## src/rtl/umi_xbar_sched.sv

```systemverilog
// Per-output packet-aware arbiter for the UMI NxN crossbar: decodes destinations,
// arbitrates (fixed priority or round-robin) and holds each output until end-of-message.
module umi_xbar_sched #(
  parameter int N  = 4,
  parameter int PW = 2
) (
  input  logic            clk,
  input  logic            nreset,
  input  logic            mode,
  input  logic [N*N-1:0]  mask,
  input  logic [N-1:0]    umi_in_valid,
  input  logic [N*PW-1:0] umi_in_dst,
  input  logic [N-1:0]    umi_in_eom,
  output logic [N-1:0]    umi_in_ready,
  input  logic [N-1:0]    umi_out_ready,
  output logic [N-1:0]    umi_out_valid,
  output logic [N*N-1:0]  grants,
  output logic [N-1:0]    locked,
  output logic [N-1:0]    err_dst
);
  localparam int IW = (N > 1) ? $clog2(N) : 1;

  typedef enum logic {S_IDLE = 1'b0, S_LOCK = 1'b1} state_t;

  state_t        r_state [N];
  logic [IW-1:0] r_owner [N];
  logic [IW-1:0] r_ptr   [N];

  state_t        w_state_nxt [N];
  logic [IW-1:0] w_owner_nxt [N];
  logic [IW-1:0] w_ptr_nxt   [N];
  logic [IW-1:0] w_gidx      [N];
  logic [N-1:0]  w_ghit;
  logic [N*N-1:0] w_req;
  logic [N-1:0]  w_xfer;

  // Request decode and destination range check
  always_comb begin
    w_req   = '0;
    err_dst = '0;
    for (int i = 0; i < N; i++) begin
      err_dst[i] = umi_in_valid[i] & (32'(umi_in_dst[i*PW +: PW]) >= 32'(N));
      for (int o = 0; o < N; o++) begin
        w_req[o*N+i] = umi_in_valid[i] & (32'(umi_in_dst[i*PW +: PW]) == 32'(o)) & ~mask[o*N+i];
      end
    end
  end

  // Per-output winner selection; a locked output always selects its owner
  always_comb begin
    for (int o = 0; o < N; o++) begin
      w_gidx[o] = '0;
      w_ghit[o] = 1'b0;
      if (r_state[o] == S_LOCK) begin
        w_gidx[o] = r_owner[o];
        w_ghit[o] = 1'b1;
      end else if (mode) begin
        for (int k = 0; k < N; k++) begin
          if (!w_ghit[o] && w_req[o*N + ((int'(r_ptr[o]) + k) % N)]) begin
            w_ghit[o] = 1'b1;
            w_gidx[o] = IW'((int'(r_ptr[o]) + k) % N);
          end
        end
      end else begin
        for (int i = 0; i < N; i++) begin
          if (!w_ghit[o] && w_req[o*N+i]) begin
            w_ghit[o] = 1'b1;
            w_gidx[o] = IW'(i);
          end
        end
      end
    end
  end

  // Grant, handshake and lock status outputs, all forced low during reset
  always_comb begin
    grants        = '0;
    umi_out_valid = '0;
    umi_in_ready  = '0;
    locked        = '0;
    for (int o = 0; o < N; o++) begin
      for (int i = 0; i < N; i++) begin
        grants[o*N+i] = nreset & w_ghit[o] & (w_gidx[o] == IW'(i));
      end
      umi_out_valid[o] = |(grants[o*N +: N] & umi_in_valid);
      locked[o]        = nreset & (r_state[o] == S_LOCK);
    end
    for (int i = 0; i < N; i++) begin
      for (int o = 0; o < N; o++) begin
        umi_in_ready[i] = umi_in_ready[i] | (grants[o*N+i] & umi_out_ready[o]);
      end
    end
    w_xfer = umi_out_valid & umi_out_ready;
  end

  // Next-state: lock on a non-final beat, release and advance pointer on eom
  always_comb begin
    for (int o = 0; o < N; o++) begin
      w_state_nxt[o] = r_state[o];
      w_owner_nxt[o] = r_owner[o];
      w_ptr_nxt[o]   = r_ptr[o];
      if (w_xfer[o]) begin
        if (umi_in_eom[w_gidx[o]]) begin
          w_state_nxt[o] = S_IDLE;
          w_ptr_nxt[o]   = (32'(w_gidx[o]) == 32'(N-1)) ? '0 : w_gidx[o] + IW'(1);
        end else begin
          w_state_nxt[o] = S_LOCK;
          w_owner_nxt[o] = w_gidx[o];
        end
      end else begin
        w_state_nxt[o] = r_state[o];
      end
    end
  end

  // State registers
  always_ff @(posedge clk or negedge nreset) begin
    if (!nreset) begin
      for (int o = 0; o < N; o++) begin
        r_state[o] <= S_IDLE;
        r_owner[o] <= '0;
        r_ptr[o]   <= '0;
      end
    end else begin
      for (int o = 0; o < N; o++) begin
        r_state[o] <= w_state_nxt[o];
        r_owner[o] <= w_owner_nxt[o];
        r_ptr[o]   <= w_ptr_nxt[o];
      end
    end
  end

endmodule

```

## config.mk

```make
export PLATFORM = asap7
export DESIGN_NAME = umi_xbar_sched
export DESIGN_NICKNAME = d
export VERILOG_FILES = /design/src/rtl/umi_xbar_sched.sv
export SDC_FILE = /design/constraint.sdc
export NUM_CORES = 1
export LEC_CHECK = 0
export ABC_AREA = 1
export BUFFER_PORTS_ARGS = -buffer_cell BUFx3_ASAP7_75t_R
export CAP_MARGIN = 10
export CORE_MARGIN = 1.2
export CORE_UTILIZATION = 35
export CORNER = BC
export CTS_CLUSTER_SIZE = 8
export DETAILED_ROUTE_END_ITERATION = 8
export SLEW_MARGIN = 20
export SYNTH_ARGS = -nofsm -noshare
export SYNTH_HDL_FRONTEND = slang
export SYNTH_SLANG_ARGS = --single-unit
```

## constraint.sdc

```tcl
# times in ps, capacitances in fF
create_clock -name clk -period 740 [get_ports clk]
set_clock_uncertainty 10 [all_clocks]
set_input_delay 111 -clock clk [delete_from_list [all_inputs] [get_ports clk]]
set_output_delay 111 -clock clk [all_outputs]
set_load 5 [all_outputs]
```

### Word level (Yosys, flattened, before mapping)

Cells that the tools add are included.

| storage, ports and cells | value |
|---|---|
| bits in registers | 20 |

| cells by class | value |
|---|---|
| add/subtract/negate cells | 28 |
| magnitude comparators | 20 |
| equality and inequality tests | 24 |
| muxes and demuxes | 187 |
| bitwise gates (word level) | 121 |
| reduce and logical (&&, ||, !) cells | 80 |

Operators by type and width:

| cell | number |
|---|---|
| two-way mux 1 bit | 131 |
| bitwise AND 1 bit | 72 |
| two-way mux 2 bit | 36 |
| binary-select mux 1 bit (select 4 bit) | 12 |
| adder 5 x 3 -> 6 bit (first input constant) | 6 |
| less-than comparator 6 bit (second input constant) | 6 |
| equality test 2 bit (second input constant) | 16 |
| logical AND 1 bit | 24 |
| logical NOT 1 bit | 24 |
| OR reduction 2 bit | 12 |
| bitwise AND 4 bit | 5 |
| inverter 1 bit | 20 |
| less-than comparator 3 x 6 -> 1 bit (second input constant) | 3 |
| less-than comparator 5 x 6 -> 1 bit (second input constant) | 3 |
| adder 2 x 1 -> 2 bit (second input constant) | 8 |
| adder 2 bit (second input constant) | 8 |
| equality test 2 x 1 -> 1 bit (second input constant) | 8 |
| logical NOT 2 bit | 8 |
| AND reduction 2 bit | 8 |
| OR reduction 4 bit | 4 |
| adder 4 x 3 -> 5 bit (first input constant) | 3 |
| bitwise AND 1 bit (first input constant) | 12 |
| less-than comparator 2 x 3 -> 1 bit (second input constant) | 4 |
| bitwise OR 1 bit | 12 |
| 7 further kinds | 15 |

### Longest topological paths before layout

Gate-level depths: netlist (run 1).

| depth | value |
|---|---|
| word-level depth | 30 |
| mapped depth | 19 |
| depth with buffers taken out | 18 |

### Worst setup path after synthesis (run 1)

OpenSTA, ideal clock, no wires.

| timing path | value |
|---|---|
| path type | in2out |
| from | input umi_in_valid[2] |
| to | output umi_in_ready[2] |
| arrival time | 352.8 ps |
| required time | 619.0 ps |
| setup slack | 266.2 ps |
| stages | 15 |
| path buffers | 1 |
| path through | BUFx6f NAND2x1 OAI21x1 NAND2x1 NAND2x2 NOR2x2 NAND2x2 INVx1 OAI21x1 NAND2x1 AOI21x1 NAND3x1 INVx1 AO22x1 OR2x2 |

| on the way | value |
|---|---|
| elaborated cells on any way between the ends | 206 |

RTL lines:

| element | line | RTL |
|---|---|---|
| from (decl) | 11 | `input logic [N-1:0] umi_in_valid,` |
| bitwise AND 1 bit (2 in a row) | 44 | `w_req[o*N+i] = umi_in_valid[i] & (32'(umi_in_dst[i*PW +: PW]) == 32'(o)) & ~mask[o*N+i];` |
| binary-select mux 1 bit (select 4 bit) | 59 | `if (!w_ghit[o] && w_req[o*N + ((int'(r_ptr[o]) + k) % N)]) begin` |
| two-way mux 1 bit (implied by the code) (2 in a row) | 59 |  |
| two-way mux 1 bit | 59 |  |
| two-way mux 1 bit | 57 | `end else if (mode) begin` |
| two-way mux 1 bit | 54 | `if (r_state[o] == S_LOCK) begin` |
| logical NOT 1 bit | 59 |  |
| logical AND 1 bit | 59 |  |
| [... 10 more ...] | -- |  |
| two-way mux 2 bit or two-way mux 1 bit (tied branches) | 59 |  |
| two-way mux 2 bit or two-way mux 1 bit (tied branches) | 57 |  |
| two-way mux 2 bit or two-way mux 1 bit (tied branches) | 54 |  |
| equality test 2 bit or bitwise AND 1 bit (tied branches) | 83 | `grants[o*N+i] = nreset & w_ghit[o] & (w_gidx[o] == IW'(i));` |
| bitwise AND 1 bit * | 83 |  |
| named net grants[14] | 17 | `output logic [N*N-1:0] grants,` |
| bitwise AND 1 bit * | 90 | `umi_in_ready[i] = umi_in_ready[i] \| (grants[o*N+i] & umi_out_ready[o]);` |
| bitwise OR 1 bit * | 90 |  |
| to (decl) | 14 | `output logic [N-1:0] umi_in_ready,` |

Mark *: on every way through the listed nets, which the timed path passes. The rest lies on a longest branch. The select of a mux whose other input is x is not followed.

### Worst setup path after layout (run 1)

| timing path | value |
|---|---|
| from | register r_ptr[0] in the netlist's numbering |
| to | output umi_in_ready[2] |

| on the way | value |
|---|---|
| longest elaborated chain between the ends | 26 |
| elaborated cells on any way between the ends | 54 |

RTL lines:

| element | line | RTL |
|---|---|---|
| from (decl) | 27 | `logic [IW-1:0] r_ptr [N];` |
| from (signal, indexed assignment) | 128 | `r_ptr[o] <= w_ptr_nxt[o];` |
| branches (longest 23 deep; another with adder 5 x 3 -> 6 bit) | -- |  |
| bitwise AND 1 bit * | 83 |  |
| bitwise AND 1 bit * | 90 |  |
| bitwise OR 1 bit * | 90 |  |

Mark *: on every way between the ends. The select of a mux whose other input is x is not followed.

==> results.tsv, run 1 <==
stage	metric	value	unit
synthesis	Yosys Warn Count	1	
placement	# placed instances	735	
sta	final worst path period share	69.48	%
critical_path	crit path DAT	393	ps
layout	share of post-route cells with drive strength above 1	22.59	%
critical_path	Max stage delay on crit path	85	ps
critical_path	CP bufs+invs	4	
route	DRC Markers	0	
layout	Cell Count, Final, Fillers Out	738	
critical_path	Crit Path Max Fanout	10	
route	via count	4878	
worst_hold_path	hold path start	r_owner[2]	
sta	Total Neg Setup Slack	0	ps
placement	Port Buffers	66	
critical_path	worst r2r dst	r_ptr[1]	
synthesis	Yosys top cell area share	14.40	%
critical_path	critical path's top delay family	simple AND/OR/NAND/NOR gates	
placement	HPWL after DPL	1288	microns
layout	nets	683	
floorplan	Starting Density	35.94	%
clocking	CTS tree	built	
clocking	Bufs on Longest Clock Path	2	
sta	Slew @ Worst Pin	106.1	ps
clocking	CTS sink cnt	20	
sta	FMAX	1945	MHz
synthesis	cell area after synthesis	61.37	sq um
sta	Final Max Slew Viols	0	
power	leak pwr	39.30	nW
floorplan	width of the die	15.64	microns
route	via/cell ratio	6.610	
clocking	Worst-Skew Late Latency	40	ps
global_route	first-pass GRT wire length	2384	microns
critical_path	worst r2r src	r_ptr[0]	
global_route	vias in the first global route	4646	
worst_hold_path	Hold Path Sink	r_owner[2]	
critical_path	crit end category	primary output	
route	WL per Instance	2.037	microns
clocking	clock tree root buffer cell	BUFx4	
global_route	All-Layer GR Usage	7.596	%
synthesis	Netlist cell types	40	
sta	RSZ-0062 raised after global routing	false	
floorplan	Ports	71	
clocking	Num CTS Buffers	3	
worst_hold_path	Min-Delay Path Depth	3	
route	1st-pass router iterations	2	
placement	RD Place Congestion	0.5858	
sta	count of final setup violators	0	
clocking	CTS Hold Bufs	0	
floorplan	die area	244.6	sq um
critical_path	r2r setup slk	355	ps
synthesis	sequential area share after synthesis	12.35	%
critical_path	WS Path Type	register to primary output	
critical_path	R2R depth	17	
sta	slack of the critical path	225.9	ps
worst_hold_path	worst hold path type	register to register	
layout	final-layout fill cell count	935	
global_route	largest net degree at the start of global routing	23	
sta	Slew headroom	66.86	%
synthesis	top cells by area, synth	NAND2x1, DFFASRHQNx1, NOR2x1, OAI21x1, AOI21x1	
critical_path	Data required, critical path	619	ps
run	max-cap violations	0	
route	DRT antenna net count	0	
route	initial drt markers	46	
critical_path	CP max-delay cell	DFFASRHQNx1	
placement	worst slack at placement	235.0	ps
synthesis	Synth area leader	NAND2x1	
power	Worst VDD drop	0.002001	V
clocking	CTS HTree Levels	1	
critical_path	CP Launch Type	register	
route	total wire length	1503	microns
clocking	Setup Buffers After CTS	0	
synthesis	Post-Syn Instances	572	
global_route	GR Overflow Total	0	
floorplan	row count	48	
sta	Final Hold Viols	0	
clocking	Reg clk slew, reported paths	19	ps
outcome	status	finished, final reports clean	
floorplan	Chip Height	15.64	microns
layout	Antenna diodes	0	
critical_path	Cell Chain, Critical Path	INVx4 > OAI21x1 > NAND2x1 > NAND2x2 > NOR2x2 > NAND2x2 > INVx1 > OAI21x1 > NAND2x1 > AOI21x1 > NAND3x1 > INVx1 > AO22x1 > OR2x2 > BUFx3	
layout	final core occ	40.33	%
synthesis	FF+latch count, synth	20	
layout	area grow syn2layout	12.24	%
floorplan	Core ar.	170.8	sq um
clocking	CTS resizes	0	
synthesis	Syn Area/Cell	0.1073	sq um
sta	Final min period	514.1	ps
power	PwrDens	11260	nW/um^2
[tightest hold or removal path: cells and delay by family, from the launching register on]
family / cells / cell delay, ps
flip-flops: 1 / 40
AO/OA/AOI/OAI: 1 / 6
AND/OR/NAND/NOR: 1 / 6
buffers and inverters: 1 / 10
[cells by family after synthesis]
logic type | Yosys count | synth area share (%)
xor gates and xnor gates | 4 | 1.045
DFF | 20 | 12.35
buffers and inverters | 124 | 12.07
and+or+nand+nor | 277 | 47.56
AOI/OAI and AO/OA | 145 | 26.82
other | 2 | 0.1426
[stage by stage]
stage	hold slack, ps	power [mW]	cell area [sq um]
2_1_floorplan	33.69	0.6794	62.33
3_3_place_gp	35.73	0.7483	68.57
3_5_place_dp	37.08	0.7541	68.57
4_1_cts	37.34	0.7786	68.88
5_1_grt	39.86	0.8094	68.88
6_report	37.59	0.7755	68.88
[cells in the mapped netlist]
cell and instances:
AND2x2 10, NOR2x1 72, AND3x1 8, OAI22x1 6, OA22x2 1, XNOR2x2 2
INVx1 86, AO32x1 6, OR2x2 5, NOR3x1 14, OR3x1 2, NAND2x2 20
TIELOx1 1, XOR2x2 2, BUFx3 1, INVx8 2, NOR2x2 13, BUFx2 12
INVx3 2, AO22x1 3, BUFx6f 5, AND2x4 2, BUFx12f 2, AO21x2 1
AO21x1 26, OA21x2 3, TIEHIx1 1, NAND3x1 25, DFFASRHQNx1 20, INVx6 1
AOI211x1 1, OR4x1 4, AOI22x1 2, INVx4 2, OAI21x1 54, BUFx4f 1
NAND2x1 101, AND4x1 1, AOI21x1 42, INVx2 10
[state kept, by name (all words and copies together), names as in the netlist]
register  cells
r_state       4
r_owner       8
r_ptr         8
[final cells by class]
class | instances | area [sq um] | area share (%)
clock buffer | 3 | 0.3062 | 0.4445
inverter | 103 | 5.074 | 7.367
multi-input combinational | 426 | 46.29 | 67.21
sequential | 20 | 7.582 | 11.01
tap | 96 | 2.799 | 4.064
tie | 24 | 1.050 | 1.524
timing repair buffer | 66 | 5.774 | 8.383
[per-layer routing]
| metal | share of wire [%] | GRT usage [%] | vias up | wire [microns] |
|---|---|---|---|---|
| M7 | 0 | 0 | - | 0 |
| M6 | 0 | 0 | 0 | 0 |
| M5 | 2.2 | 1.353 | 0 | 33 |
| M4 | 8.8 | 1.652 | 40 | 132 |
| M3 | 51 | 16.09 | 262 | 764 |
| M2 | 38 | 17.44 | 2641 | 574 |
| M1 | - | - | 1935 | - |
[worst max-delay path by stage]
stage / from / to / slack, ps / depth (start not counted)
after floorplan: umi_in_valid[2] / umi_in_ready[2] / 266 / 15
after global placement: umi_in_valid[0] / umi_in_ready[2] / 238 / 16
after detailed placement: umi_in_valid[0] / umi_in_ready[2] / 235 / 16
after CTS: r_ptr[0] / umi_in_ready[2] / 225 / 15
after global routing: r_ptr[0] / umi_in_ready[2] / 214 / 15
final: r_ptr[0] / umi_in_ready[2] / 226 / 15
[power breakdown]
part / internal (mW) / leakage [nW] / switching [mW]
clock network: 0.00983 / 0.228 / 0.0138
logic: 0.214 / 36.8 / 0.438
registers: 0.0646 / 2.27 / 0.0359
[layout by cell type (no fill, tap or decap), drive strengths merged, types with 3 or more instances in the layout]
cell / count
NOR2: 85
OAI22: 6
AO21: 27
INV: 103
AO22: 3
OR4: 4
TIEHI: 20
BUF: 69
OAI21: 54
AO32: 6
DFFASRHQN: 20
NOR3: 14
OR2: 5
AND3: 8
NAND3: 25
AOI21: 42
NAND2: 121
OA21: 3
AND2: 12
TIELO: 4
Power figures use the tool's default switching activity.
==> run 2, diff against run 1 <==
==> constraint.sdc (replaced) <==
# times in ps, capacitances in fF
create_clock -name clk -period 440 [get_ports clk]
set_clock_uncertainty 10 [all_clocks]
set_input_delay 66 -clock clk [delete_from_list [all_inputs] [get_ports clk]]
set_output_delay 66 -clock clk [all_outputs]
set_load 5 [all_outputs]
==> run 2 against run 1 <==
Critical path depth did not move. Final cell count rose by 1.8%. Critical endpoint unchanged. First-iteration DRC count rose by 37%. Sequential power rose by 50%. Worst setup slack got worse by 210 ps.
==> results.tsv, run 2 (synthesized netlist as in run 1, its figures left out) <==
stage	metric	value	unit
placement	Port Buffers	66	
power	leak pwr	40.36	nW
critical_path	crit end category	primary output	
worst_hold_path	worst hold path type	input pin to async pin	
layout	top flop regs	r_owner (8), r_ptr (8), r_state (4)	
placement	RD Place Congestion	0.6104	
critical_path	Data required, critical path	364	ps
route	via/cell ratio	6.595	
sta	Total Neg Setup Slack	0	ps
clocking	Reg clk slew, reported paths	18	ps
floorplan	die area	244.6	sq um
clocking	Num CTS Buffers	3	
run	max-cap violations	0	
layout	Antenna diodes	0	
placement	HPWL after DPL	1327	microns
sta	Slew @ Worst Pin	80.96	ps
sta	final worst path period share	96.61	%
power	Worst VDD drop	0.002867	V
global_route	largest net degree at the start of global routing	22	
outcome	status	finished, final reports clean	
clocking	Bufs on Longest Clock Path	2	
route	1st-pass router iterations	4	
clocking	CTS Hold Bufs	0	
sta	Final Hold Viols	0	
route	WL per Instance	2.055	microns
sta	Final Max Slew Viols	0	
floorplan	Core ar.	170.8	sq um
critical_path	Crit Path Max Fanout	5	
floorplan	row count	48	
route	DRC Markers	0	
placement	# placed instances	740	
route	DR WL M3	779	microns
power	PwrDens	18940	nW/um^2
layout	final-layout fill cell count	907	
sta	count of final setup violators	0	
critical_path	CP max-delay cell	DFFASRHQNx1	
sta	RSZ-0062 raised after global routing	false	
floorplan	Ports	71	
route	wl on M2	592	microns
critical_path	Max stage delay on crit path	59	ps
clocking	CTS sink cnt	20	
clocking	Worst-Skew Late Latency	40	ps
critical_path	CP Launch Type	register	
layout	nets	696	
floorplan	Chip Height	15.64	microns
layout	most frequent cells in the layout	NAND2x1, INVx1, BUFx3, NOR2x1, OAI21x1	
layout	share of post-route cells with drive strength above 1	24.27	%
layout	Finished Cell Area	70.03	sq um
global_route	All-Layer GR Usage	7.639	%
clocking	clock tree root buffer cell	BUFx4	
floorplan	width of the die	15.64	microns
sta	Final min period	425.1	ps
sta	FMAX	2352	MHz
floorplan	Starting Density	35.94	%
route	total wire length	1543	microns
global_route	GR Overflow Total	0	
power	overall power	1.326	mW
layout	area grow syn2layout	14.11	%
critical_path	WS Path Type	register to primary output	
placement	Area after DPL	69.01	sq um
sta	Slew headroom	74.70	%
route	initial drt markers	63	
layout	Cell Count, Final, Fillers Out	751	
route	uppermost routed layer	M5	
route	DRT antenna net count	0	
global_route	vias in the first global route	4723	
route	via count	4953	
clocking	CTS HTree Levels	1	
critical_path	crit path DAT	349	ps
layout	commonest non-fill, non-tap cell in the layout	NAND2x1	
clocking	CTS tree	built	
global_route	first-pass GRT wire length	2399	microns
route	M4 WL	131	microns
critical_path	Cell Chain, Critical Path	BUFx3 > OAI21x1 > NAND2x1 > NAND2x2 > NOR2x2 > NAND2x2 > INVx1 > OAI21x1 > NAND2x1 > AOI21x1 > NAND3x1 > INVx1 > AO22x1 > OR2x2 > BUFx3	
==> run 2: cell count changes in the layout (fill, tap and decap cells not counted), sizes merged <==
| cell | delta |
|---|---|
| BUF | +13 |
==> run 2: repair_timing <==
action | CTS | global route
gates resized for setup | 0 | 1
setup buffers | 1 | 7
setup endpoints to repair | 1 | 2
pin swaps | 0 | 1
==> run 2: path summary, 6_finish.rpt <==
path / cells after the start / end / slack, ps / startpoint
max: 15 / umi_in_ready[2] / 15 / r_ptr[0]
min: 2 / r_owner[4] / 29 / nreset
max reg2reg: 17 / r_ptr[1] / 88 / r_ptr[0]
min reg2reg: 3 / r_owner[2] / 37 / r_owner[2]
max in group asynchronous: 2 / r_ptr[2] / 376 / nreset
min in group clk: 3 / r_owner[2] / 37 / r_owner[2]
==> run 2: layout make-up <==
type / count / area, sq um / area share [%]
clock buffer: 3 / 0.3062 / 0.4372
sequential: 20 / 7.582 / 10.83
multi-input combinational: 426 / 46.29 / 66.10
tie: 24 / 1.050 / 1.499
timing repair buffer: 79 / 6.911 / 9.869
tap: 96 / 2.799 / 3.998
inverter: 103 / 5.088 / 7.266
==> run 2: metal layers <==
layer  up-vias  track usage, %
M7           -               0
M6           0               0
M5           0           1.403
M4          43           1.797
M3         236           16.29
M2        2713           17.24
M1        1961               -
==> run 2: critical path, delay by kind of cell (launching register included) <==
family / cells / cell delay [ps]
AND/OR/NAND/NOR: 7 / 112
buffers and inverters: 4 / 62
AO/OA/AOI/OAI: 4 / 70
flip-flops: 1 / 59
==> run 2: where the power goes <==
part / leakage, nW / total (mW) / switching (mW) / internal (mW)
logic: 37.9 / 1.14 / 0.760 / 0.375
registers: 2.27 / 0.151 / 0.0426 / 0.109
clock network: 0.228 / 0.0396 / 0.0231 / 0.0165
total: 40.4 / 1.33 / 0.826 / 0.500
==> run 2: per-stage QoR <==
stage                     util (%)  setup slack, ps  hold WS (ps)
final                        41.01            14.89         28.64
after CTS                    40.64            11.48         29.31
after floorplan                  -            56.17         33.69
after global routing         41.01           0.7916         28.68
after detailed placement     40.41            23.62         36.49
after global placement       40.41            23.51         35.56
==> run 3, diff against run 2 <==
--- a/config.mk
+++ b/config.mk
@@ -13,7 +13,9 @@
 export CORNER = BC
 export CTS_CLUSTER_SIZE = 8
 export DETAILED_ROUTE_END_ITERATION = 8
+export SETUP_SLACK_MARGIN = 20.0
 export SLEW_MARGIN = 20
 export SYNTH_ARGS = -nofsm -noshare
 export SYNTH_HDL_FRONTEND = slang
 export SYNTH_SLANG_ARGS = --single-unit
+export TNS_END_PERCENT = 20
==> run 3 against run 2 <==
Total power increased by 5.3%. Combinational power grew 6%. Clock power is essentially flat. Sequential power hardly changed. Register-to-register slack is essentially flat. Utilization is 1.3 points higher. Die area is the same. Non-clock buffer count is 23 higher. Clock-buffer cell count unchanged. Worst setup slack better by 11 ps. Final area up 3.2%. Maximum frequency rose by 2.7%. Critical path type is now input pin to primary output. Largest power group unchanged.
==> results.tsv, run 3 (synthesized netlist as in run 1, its figures left out) <==
stage	metric	value	unit
sta	Final Hold Viols	0	
sta	count of final setup violators	0	
worst_hold_path	worst hold path type	input pin to async pin	
layout	Antenna diodes	0	
route	total wire length	1562	microns
sta	Slew @ Worst Pin	80.89	ps
route	1st-pass router iterations	4	
sta	RSZ-0062 raised after global routing	true	
floorplan	Starting Density	35.94	%
power	PwrDens	19330	nW/um^2
outcome	status	finished, final reports clean	
critical_path	Data required, critical path	364	ps
route	DRT antenna net count	0	
critical_path	crit path DAT	338	ps
sta	WHS	28.87	ps
layout	final core occ	42.32	%
route	via/cell ratio	6.482	
route	initial drt markers	50	
placement	Area after DPL	69.01	sq um
global_route	All-Layer GR Usage	7.639	%
route	DRC Markers	0	
route	WL per Instance	2.018	microns
placement	Port Buffers	66	
critical_path	CP Launch Type	input pin	
power	leak pwr	42.46	nW
layout	Cell Count, Final, Fillers Out	774	
clocking	Num CTS Buffers	3	
floorplan	Ports	71	
critical_path	Crit Path Max Fanout	8	
placement	worst slack at placement	23.62	ps
layout	nets	719	
placement	# placed instances	740	
critical_path	WS Path Type	input pin to primary output	
clocking	CTS Hold Bufs	0	
floorplan	die area	244.6	sq um
global_route	GR Overflow Total	0	
floorplan	row count	48	
layout	top flop regs	r_owner (8), r_ptr (8), r_state (4)	
clocking	Worst-Skew Late Latency	40	ps
clocking	CTS HTree Levels	1	
sta	final worst path period share	94.06	%
critical_path	crit end category	primary output	
floorplan	Core ar.	170.8	sq um
layout	Finished Cell Area	72.26	sq um
floorplan	width of the die	15.64	microns
clocking	Bufs on Longest Clock Path	2	
layout	most frequent cells in the layout	NAND2x1, BUFx3, INVx1, NOR2x1, OAI21x1	
sta	slack of the critical path	26.12	ps
layout	share of post-route cells with drive strength above 1	27.14	%
global_route	first-pass GRT wire length	2399	microns
power	Worst VDD drop	0.003193	V
layout	commonest non-fill, non-tap cell in the layout	NAND2x1	
layout	final-layout fill cell count	906	
placement	HPWL after DPL	1327	microns
sta	Final min period	413.9	ps
global_route	largest net degree at the start of global routing	22	
run	max-cap violations	0	
sta	Slew headroom	74.72	%
clocking	Reg clk slew, reported paths	18	ps
clocking	CTS sink cnt	20	
global_route	vias in the first global route	4723	
sta	FMAX	2416	MHz
placement	RD Place Congestion	0.6104	
clocking	clock tree root buffer cell	BUFx4	
clocking	CTS tree	built	
sta	Final Max Slew Viols	0	
sta	Total Neg Setup Slack	0	ps
power	overall power	1.396	mW
route	via count	5017	
floorplan	Chip Height	15.64	microns
layout	area grow syn2layout	17.75	%
==> run 3: cell types whose count changed in the layout (fill, tap and decap cells not counted), sizes merged <==
cell / change
BUF: +23
==> run 3: timing repair <==
| action | in CTS | in global routing |
|---|---|---|
| setup endpoints to repair | 5 | 5 |
| setup buffers | 1 | 30 |
| pin swaps | 0 | 14 |
| resized for setup | 1 | 6 |
==> run 3: where the power goes <==
part           switching [mW]  internal [mW]
Clock                  0.0233         0.0165
Sequential             0.0428          0.109
Combinational           0.777          0.428
Total                   0.843          0.554
==> run 3: area by class of cell <==
| cell class | count | area [sq um] | area share (%) |
|---|---|---|---|
| clock buffers | 3 | 0.3062 | 0.4237 |
| inverters | 103 | 5.103 | 7.062 |
| multi-input cells | 426 | 46.35 | 64.14 |
| flip-flops and latches | 20 | 7.582 | 10.49 |
| well taps | 96 | 2.799 | 3.874 |
| tie cells | 24 | 1.050 | 1.453 |
| repair buffers | 102 | 9.069 | 12.55 |
==> run 3: critical path, cell delays in order <==
cell and delay, ps:
BUFx3 21, AND2x2 22, NAND2x1 13, NAND2x1 17, AOI21x1 12, NOR2x1 16
INVx1 11, OAI21x1 11, NOR2x1 9, OAI21x1 23, NAND2x2 15, NAND2x2 17
NOR2x1 19, AO22x1 23, OR2x2 17, BUFx4f 15
==> run 3: path summary, 6_finish.rpt <==
path	start	to	slack (ps)	depth (start not counted)
worst max-delay path	umi_in_valid[1]	umi_in_ready[2]	26	16
worst min-delay path	nreset	r_owner[4]	29	2
worst max register to register	r_ptr[0]	r_ptr[1]	90	16
worst min register to register	r_owner[2]	r_owner[2]	37	3
max in group asynchronous	nreset	r_ptr[2]	377	2
min in group clk	r_owner[2]	r_owner[2]	37	3
==> run 3: layer usage <==
metal | vias to the layer above | GRT usage [%] | part of all wire (%) | routed length, microns
M1 | 2007 | - | - | -
M2 | 2721 | 17.24 | 38 | 599
M3 | 237 | 16.29 | 51 | 796
M4 | 52 | 1.797 | 8.0 | 125
M5 | 0 | 1.403 | 2.6 | 41
M6 | 0 | 0 | 0 | 0
M7 | - | 0 | 0 | 0
